### src/rtl/ahb_sram_bridge.sv
`timescale 1ns/1ps
// ahb_sram_bridge: AHB-Lite slave that turns bus transfers into accesses on a
// single-port synchronous SRAM. It handles byte lanes, defers a read that
// collides with a pending write by one cycle, and gives a two-cycle ERROR
// response for misaligned, oversized or out-of-range transfers.
// Ports:
//   HCLK, HRESET        clock, synchronous active-high reset
//   HSEL..HREADY        AHB-Lite slave inputs (address phase + HWDATA)
//   HRDATA, HREADYOUT,  AHB-Lite slave response
//   HRESP
//   sram_cen/wen/ben    SRAM controls, active low
//   sram_addr/din/dout  SRAM word address, write data, read data (1-cycle latency)
module ahb_sram_bridge #(
    parameter int unsigned MEM_BYTES = 32'd67108864,
    parameter int unsigned ADDR_W    = 32
) (
    input  logic              HCLK,
    input  logic              HRESET,
    input  logic              HSEL,
    input  logic [ADDR_W-1:0] HADDR,
    input  logic [1:0]        HTRANS,
    input  logic              HWRITE,
    input  logic [2:0]        HSIZE,
    input  logic [31:0]       HWDATA,
    input  logic              HREADY,
    output logic [31:0]       HRDATA,
    output logic              HREADYOUT,
    output logic              HRESP,
    output logic              sram_cen,
    output logic              sram_wen,
    output logic [3:0]        sram_ben,
    output logic [ADDR_W-1:0] sram_addr,
    output logic [31:0]       sram_din,
    input  logic [31:0]       sram_dout
);

    localparam int unsigned CMP_W = ADDR_W + 33;

    typedef enum logic [2:0] {
        ST_IDLE,
        ST_RD_DATA,
        ST_WR_DATA,
        ST_RD_DEFER,
        ST_ERR1,
        ST_ERR2
    } state_e;

    state_e            state_q, state_d;
    logic [ADDR_W-1:0] addr_q, addr_d;
    logic [1:0]        size_q, size_d;
    logic [1:0]        off_q, off_d;

    logic              accept;
    logic              legal;
    logic [ADDR_W-1:0] word_addr;
    logic [3:0]        wr_ben;
    logic              unused_htrans0;

    assign unused_htrans0 = HTRANS[0];
    assign word_addr      = {HADDR[ADDR_W-1:2], 2'b00};

    // Nothing is sampled while this slave is stalling the bus.
    assign accept = HSEL && HTRANS[1] && HREADY &&
                    (state_q != ST_RD_DEFER) && (state_q != ST_ERR1);

    // Transfer legality: size, alignment and range.
    always_comb begin
        legal = 1'b1;
        if (HSIZE > 3'd2)                              legal = 1'b0;
        if ((HSIZE == 3'd1) && HADDR[0])               legal = 1'b0;
        if ((HSIZE == 3'd2) && (HADDR[1:0] != 2'b00))  legal = 1'b0;
        if (CMP_W'(HADDR) >= CMP_W'(MEM_BYTES))        legal = 1'b0;
    end

    // Byte-lane enables for the latched write.
    always_comb begin
        wr_ben = 4'b0000;
        case (size_q)
            2'd0:    wr_ben = ~(4'b0001 << off_q);
            2'd1:    wr_ben = off_q[1] ? 4'b0011 : 4'b1100;
            default: wr_ben = 4'b0000;
        endcase
    end

    // Next data-phase state and address-phase latches.
    always_comb begin
        state_d = state_q;
        addr_d  = addr_q;
        size_d  = size_q;
        off_d   = off_q;
        case (state_q)
            ST_RD_DEFER: state_d = ST_RD_DATA;
            ST_ERR1:     state_d = ST_ERR2;
            default: begin
                state_d = ST_IDLE;
                if (accept) begin
                    if (!legal) begin
                        state_d = ST_ERR1;
                    end else if (HWRITE) begin
                        state_d = ST_WR_DATA;
                        addr_d  = word_addr;
                        size_d  = HSIZE[1:0];
                        off_d   = HADDR[1:0];
                    end else if (state_q == ST_WR_DATA) begin
                        // Port is busy with the write this cycle; read next cycle.
                        state_d = ST_RD_DEFER;
                        addr_d  = word_addr;
                    end else begin
                        state_d = ST_RD_DATA;
                    end
                end
            end
        endcase
    end

    // Bus response and SRAM port; everything idles while HRESET is high.
    always_comb begin
        HRDATA    = 32'h0;
        HREADYOUT = 1'b1;
        HRESP     = 1'b0;
        sram_cen  = 1'b1;
        sram_wen  = 1'b1;
        sram_ben  = 4'hF;
        sram_addr = '0;
        sram_din  = 32'h0;
        if (!HRESET) begin
            case (state_q)
                ST_WR_DATA: begin
                    sram_cen  = 1'b0;
                    sram_wen  = 1'b0;
                    sram_ben  = wr_ben;
                    sram_addr = addr_q;
                    sram_din  = HWDATA;
                end
                ST_RD_DEFER: begin
                    sram_cen  = 1'b0;
                    sram_ben  = 4'h0;
                    sram_addr = addr_q;
                    HREADYOUT = 1'b0;
                end
                ST_RD_DATA: HRDATA = sram_dout;
                ST_ERR1: begin
                    HREADYOUT = 1'b0;
                    HRESP     = 1'b1;
                end
                ST_ERR2:    HRESP = 1'b1;
                default:    ;
            endcase
            if ((state_q != ST_WR_DATA) && accept && legal && !HWRITE) begin
                sram_cen  = 1'b0;
                sram_ben  = 4'h0;
                sram_addr = word_addr;
            end
        end
    end

    always_ff @(posedge HCLK) begin
        if (HRESET) begin
            state_q <= ST_IDLE;
            addr_q  <= '0;
            size_q  <= 2'd0;
            off_q   <= 2'd0;
        end else begin
            state_q <= state_d;
            addr_q  <= addr_d;
            size_q  <= size_d;
            off_q   <= off_d;
        end
    end

endmodule

### config.mk
export PLATFORM = asap7
export DESIGN_NAME = ahb_sram_bridge
export DESIGN_NICKNAME = d
export VERILOG_FILES = /design/src/rtl/ahb_sram_bridge.sv
export SDC_FILE = /design/constraint.sdc
export NUM_CORES = 1
export LEC_CHECK = 0
export ABC_CLOCK_PERIOD_IN_PS = 320
export BUFFER_PORTS_ARGS = -buffer_cell BUFx2_ASAP7_75t_R
export CAP_MARGIN = 25
export CORE_MARGIN = 1.5
export CORE_UTILIZATION = 46
export CORNER = BC
export DETAILED_ROUTE_END_ITERATION = 7
export PLACE_DENSITY = 0.86
export SETUP_SLACK_MARGIN = 2.0
export SYNTH_ARGS = -nofsm -noshare
export SYNTH_HDL_FRONTEND = slang
export SYNTH_SLANG_ARGS = --single-unit
### constraint.sdc
# times in ps, capacitances in fF
create_clock -name HCLK -period 320 [get_ports HCLK]
set_input_delay 32 -clock HCLK [delete_from_list [all_inputs] [get_ports HCLK]]
set_output_delay 32 -clock HCLK [all_outputs]
set_load 2 [all_outputs]
==> results.yml, run 1 <==
sta:
  fin_tns_setup_ps: 0
  hold_viol_final: 0
  worstMarginPinSlew_ps: 142.1
  hold_worst_slack_ps: 11.69
  finalClockSkew_ps: 2.521
  final_min_period_over_clock_period_pct: 95.32
  finalMaxSlewViolations: 0
  setup_repair_after_global_routing_missed_its_margin: "false"
  finalSetupViolCount: 0
  max_freq_mhz: 3279
  relSlewSlack_pct: 55.59
  period_needed_ps: 305.0
cells_and_area:
  fill_cells: 456
  area_of_combinational_cells_with_multiple_inputs_sq_um: 20.40
  synthToLayoutAreaGrowth_pct: 43.06
  final-seq-area_sq_um: 10.79
  finalNetCount: 603
  post_route_cells_drive_above_1_share_pct: 62.78
  diodes: 0
route:
  detail_route.first_pass.iterations: 3
  wl_per_cell_um: 2.057
  wl_m3_um: 455
  top_layer_used: "M5"
  wl_m2_um: 417
  route.detailed.drc: 0
  detail-route-antenna-nets: 0
  drt-vias-per-instance: 6.517
  initialDrtViolationCount: 95
  num_vias: 3656
  finalWirelength_um: 1154
  detailroute.wirelength.m4_um: 164
clocking:
  cts_setup_buffers: 0
  total_cts_buffers: 5
  clock_tree.root_cell: "BUFx2_ASAP7_75t_R"
  clkTransAtPathRegs_ps: 25
  cts_tree: "built"
  ctsResizeCount: 0
  insertion_delay_ps: 38
  cts_num_sinks: 37
  htree_levels: 2
  cts_hold_repair.buffers: 0
  clockBufferDepth: 2
die:
  fp.dieW_um: 11.78
  dieHeight_um: 11.78
  start_util_pct: 46.95
  design.die.area_sq_um: 138.8
  ioPinCount: 210
  core_area_sq_um: 75.58
  std_cell_rows: 32
synth:
  post_synth_inst_count: 308
  synthTopCellsByCount: "AND3x1_ASAP7_75t_R (40), DFFHQNx1_ASAP7_75t_R (37), AND2x2_ASAP7_75t_R (35)"
  yosysMostFrequentCell: "AND3x1_ASAP7_75t_R"
  synth.ff_latch_count: 37
  synth-main-ff-cell: "DFFHQNx1_ASAP7_75t_R"
  synth_top_area_share_pct: 30.40
  yosysSeqAreaShare_pct: 30.40
  synthDominantAreaCellType: "DFFHQNx1_ASAP7_75t_R"
  synth_warnings: 1
  ys_async_sr_fraction_pct: 0
  synth_cell_types: 25
  syn-cell-area_sq_um: 35.49
  postSynthAreaPerCell_sq_um: 0.1152
  synth_top_cells_by_area: "DFFHQNx1_ASAP7_75t_R (30%), AND3x1_ASAP7_75t_R (9.9%), OA211x2_ASAP7_75t_R (9.2%), AND2x2_ASAP7_75t_R (8.6%), AO21x1_ASAP7_75t_R (6.9%)"
critical_path:
  critPathCaptureType: "output port"
  regToRegStartpoint: "state_q[0]"
  worstSetupPathType: "register to output port"
  worst_r2r_endpoint: "addr_q[15]"
  crit_arrival_ps: 273
  critical_path.max_fanout: 34
  ff2ff_path_depth: 5
  setup.worst_path.start_class: "register"
  reg2reg_setup_slack_ps: 64
  critPathRequiredTime_ps: 288
flow_run:
  timing.max_cap.violations: 0
power_and_ir_drop:
  power_density_nw_per_um2: 6167
  power_leakage_uw: 0.03592
  ir_drop_mv: 1.663
global_route:
  groute.usage.overall_pct: 9.438
  grt_max_degree: 35
  grt_overflow_total: 0
  wire_length_of_the_first_global_routing_pass_um: 1700
  vias_in_the_first_global_route: 3361
place:
  gp_routability_congestion: 0.5680
  place.port_buffers: 206
  hpwl_um: 946.4
min_path:
  hold_depth: 2
  worst_hold_path_type: "input pin to register"
  hold_path.startpoint: "HADDR[12]"
  end_point_of_the_most_critical_hold_path: "addr_q[12]"
run_status:
  outcome: "finished, final reports clean"
[worst max path at each step]
stage | from | end | slack [ps] | depth (start not counted)
after floorplan | state_q[2] | sram_addr[20] | 107 | 6
after global placement | state_q[0] | addr_q[13] | 65 | 5
after detailed placement | state_q[0] | addr_q[8] | 63 | 5
after CTS | state_q[0] | sram_addr[22] | 18 | 6
after global routing | state_q[0] | sram_addr[9] | 2 | 6
final | state_q[0] | sram_addr[9] | 15 | 6
[cell families (layout without fill, tap and decap cells)]
group	after synthesis	count (layout)	share of synthesized area (%)
AOI/OAI and AO/OA	91	91	28.88
buffers and inverters	65	253	12.00
and+or+nand+nor	114	114	28.59
DFF	37	37	30.40
other	1	2	0.1233
[per-stage QoR]
stage                     total power (uW)  cells  setup slack [ps]  instance area (sq um)  utilization, %
final                                313.1    561             14.99                  50.77           67.17
after global routing                 321.0    561             2.448                  50.77           67.17
after CTS                            314.8    561             18.19                  50.77           67.17
after detailed placement             230.3    554             63.32                  50.21           66.44
after global placement               229.7    554             65.27                  50.21           66.44
after floorplan                      198.9    309             107.4                  35.53               -
[registers in the layout, indices dropped and copies added, names as in the netlist]
signal   count
addr_q      30
off_q        2
size_q       2
state_q      3
[placed cells by master (no fill, tap or decap), drive strengths merged, types with 3 or more instances in the layout]
cell type,Yosys,routed
AND2,35,35
AND3,40,40
AND4,3,3
AO21,28,28
AO22,24,24
BUF,30,218
DFFHQN,37,37
INV,35,35
NAND2,6,6
NOR2,18,18
OA21,9,9
OA211,28,28
OR3,9,9
[cell type report]
class | count | share of cell area, %
well taps | 64 | 3.676
tie cells | 2 | 0.1723
inverters | 35 | 3.073
clock buffers | 7 | 1.091
multi-input cells | 205 | 40.18
repair buffers | 211 | 30.56
flip-flops and latches | 37 | 21.25
[worst max-delay path: stages (launching register included)]
cell                  delay [ps]
DFFHQNx1_ASAP7_75t_R          50
BUFx3_ASAP7_75t_R             35
AND3x1_ASAP7_75t_R            26
INVx1_ASAP7_75t_R              8
AND4x2_ASAP7_75t_R            55
AO22x1_ASAP7_75t_R            31
BUFx2_ASAP7_75t_R             16
[report_power, final]
| part | internal, uW | switching, uW | total (uW) |
|---|---|---|---|
| sequential | 174 | 0.645 | 174 |
| combinational | 28.6 | 20.5 | 49.1 |
| clock | 32.6 | 57.2 | 89.8 |
| total | 235 | 78.4 | 313 |
[metal layers]
layer  GRT usage, %  vias up
M7                0        -
M6                0        0
M5            4.197        0
M4            5.092      116
M3            17.09      326
M2            20.19     1780
M1                -     1434
No activity file was read; power rests on OpenSTA's default activity.
==> run 2, diff against run 1 <==
--- a/config.mk
+++ b/config.mk
@@ -12,6 +12,7 @@
 export CORE_UTILIZATION = 46
 export CORNER = BC
 export DETAILED_ROUTE_END_ITERATION = 7
+export MAX_ROUTING_LAYER = M5
 export PLACE_DENSITY = 0.86
 export SETUP_SLACK_MARGIN = 2.0
 export SYNTH_ARGS = -nofsm -noshare
==> run 2 against run 1 <==
Maximum frequency grew 0.34%. Register-to-register slack worse by 2 ps. Total power increased by 0.38%. Via count down 0.68%. Flip-flop and latch count stayed put. Combinational power is essentially flat. Global-route usage up 3.0 points. Routed wire length grew 0.35%. Worst setup slack better by 1.0 ps. Largest cell class unchanged.
==> results.yml, run 2 (synthesis results as in run 1) <==
run_status:
  outcome: "finished, final reports clean"
global_route:
  groute.usage.overall_pct: 12.41
  vias_in_the_first_global_route: 3435
  grt_overflow_total: 0
  grt_max_degree: 35
  wire_length_of_the_first_global_routing_pass_um: 1694
critical_path:
  crit_arrival_ps: 272
  critical_path.max_fanout: 34
  critPathRequiredTime_ps: 288
  worstSetupPathType: "register to output port"
  setup.worst_path.start_class: "register"
  critPathCaptureType: "output port"
cells_and_area:
  layout_common_cells: "BUFx2_ASAP7_75t_R (212), AND3x1_ASAP7_75t_R (40), DFFHQNx1_ASAP7_75t_R (37)"
  finalNetCount: 603
  diodes: 0
  synthToLayoutAreaGrowth_pct: 43.06
  post_route_cells_drive_above_1_share_pct: 62.78
  final_util_pct: 67.17
  fill_cells: 458
  largest-register: "addr_q"
  area_of_combinational_cells_with_multiple_inputs_sq_um: 20.40
  layout_top_registers: "addr_q x30, state_q x3"
  final-seq-area_sq_um: 10.79
  layout.cells.most_common: "BUFx2_ASAP7_75t_R"
  largest_register_ff_count: 30
route:
  num_vias: 3631
  detail_route.first_pass.iterations: 4
  finalWirelength_um: 1158
  wl_per_cell_um: 2.064
  detailroute.wirelength.m4_um: 159
  drt-vias-per-instance: 6.472
  wl_m3_um: 450
  detail-route-antenna-nets: 0
  wl_m2_um: 418
  initialDrtViolationCount: 76
  route.detailed.drc: 0
clocking:
  clockBufferDepth: 2
  clkTransAtPathRegs_ps: 26
  clock_tree.root_cell: "BUFx2_ASAP7_75t_R"
  cts_setup_buffers: 0
  htree_levels: 2
  cts_hold_repair.buffers: 0
  cts_num_sinks: 37
  insertion_delay_ps: 39
  ctsResizeCount: 0
  total_cts_buffers: 5
  cts_tree: "built"
sta:
  final_min_period_over_clock_period_pct: 94.99
  finalMaxSlewViolations: 0
  setup_repair_after_global_routing_missed_its_margin: "false"
  finalSetupViolCount: 0
  hold_viol_final: 0
  period_needed_ps: 304.0
  worstMarginPinSlew_ps: 143.1
  fin_tns_setup_ps: 0
  relSlewSlack_pct: 55.28
  finalClockSkew_ps: 2.814
  hold_worst_slack_ps: 11.92
  max_freq_mhz: 3290
power_and_ir_drop:
  total_power_uw: 314.3
  power_leakage_uw: 0.03592
  power_density_nw_per_um2: 6191
  ir_drop_mv: 2.687
die:
  dieHeight_um: 11.78
  core_area_sq_um: 75.58
  fp.dieW_um: 11.78
  start_util_pct: 46.95
  std_cell_rows: 32
  ioPinCount: 210
  design.die.area_sq_um: 138.8
place:
  hpwl_um: 949.6
  gp_routability_congestion: 0.6213
  place.port_buffers: 206
flow_run:
  timing.max_cap.violations: 0
min_path:
  worst_hold_path_type: "input pin to register"
==> run 2: cell counts in the layout (fill, tap and decap cells not counted) <==
Identical to the previous run, type by type.
==> run 2: layer usage <==
layer  vias up  track usage [%]  share of wire [%]
M7           -                -                  0
M6           0                -                  0
M5           0            5.096                 11
M1        1434                -                  -
M4         114            4.772                 14
M2        1772            20.82                 36
M3         311            16.53                 39
==> run 2: worst max-delay path: stages (launching register included) <==
cell,delay [ps]
DFFHQNx1_ASAP7_75t_R,51
BUFx3_ASAP7_75t_R,36
AND3x1_ASAP7_75t_R,26
INVx1_ASAP7_75t_R,9
AND4x2_ASAP7_75t_R,57
AO22x1_ASAP7_75t_R,30
BUFx2_ASAP7_75t_R,16
==> run 2: area by class of cell <==
cell class	instances	area share [%]
multi-input cells	205	40.18
well taps	64	3.676
repair buffers	211	30.56
inverters	35	3.073
clock buffers	7	1.091
tie cells	2	0.1723
flip-flops and latches	37	21.25
==> run 2: per-stage QoR <==
stage	cell area, sq um	instances	setup slack, ps
4_1_cts	50.77	561	16.75
5_1_grt	50.77	561	6.656
3_3_place_gp	50.21	554	64.80
6_report	50.77	561	16.03
3_5_place_dp	50.21	554	62.49
2_1_floorplan	35.53	309	107.4
==> run 2: final timing paths <==
path | start | to | slack [ps] | cells after the start
hold / removal | HADDR[13] | addr_q[13] | 12 | 2
setup reg to reg | state_q[0] | addr_q[14] | 62 | 5
setup / recovery | state_q[0] | sram_addr[2] | 16 | 6
hold reg to reg | addr_q[29] | addr_q[29] | 40 | 1
==> run 2: where the power goes <==
part / switching, uW / internal [uW] / total, uW
clock network: 58.4 / 32.6 / 91.0
registers: 0.658 / 174 / 174
logic: 20.5 / 28.5 / 49.1
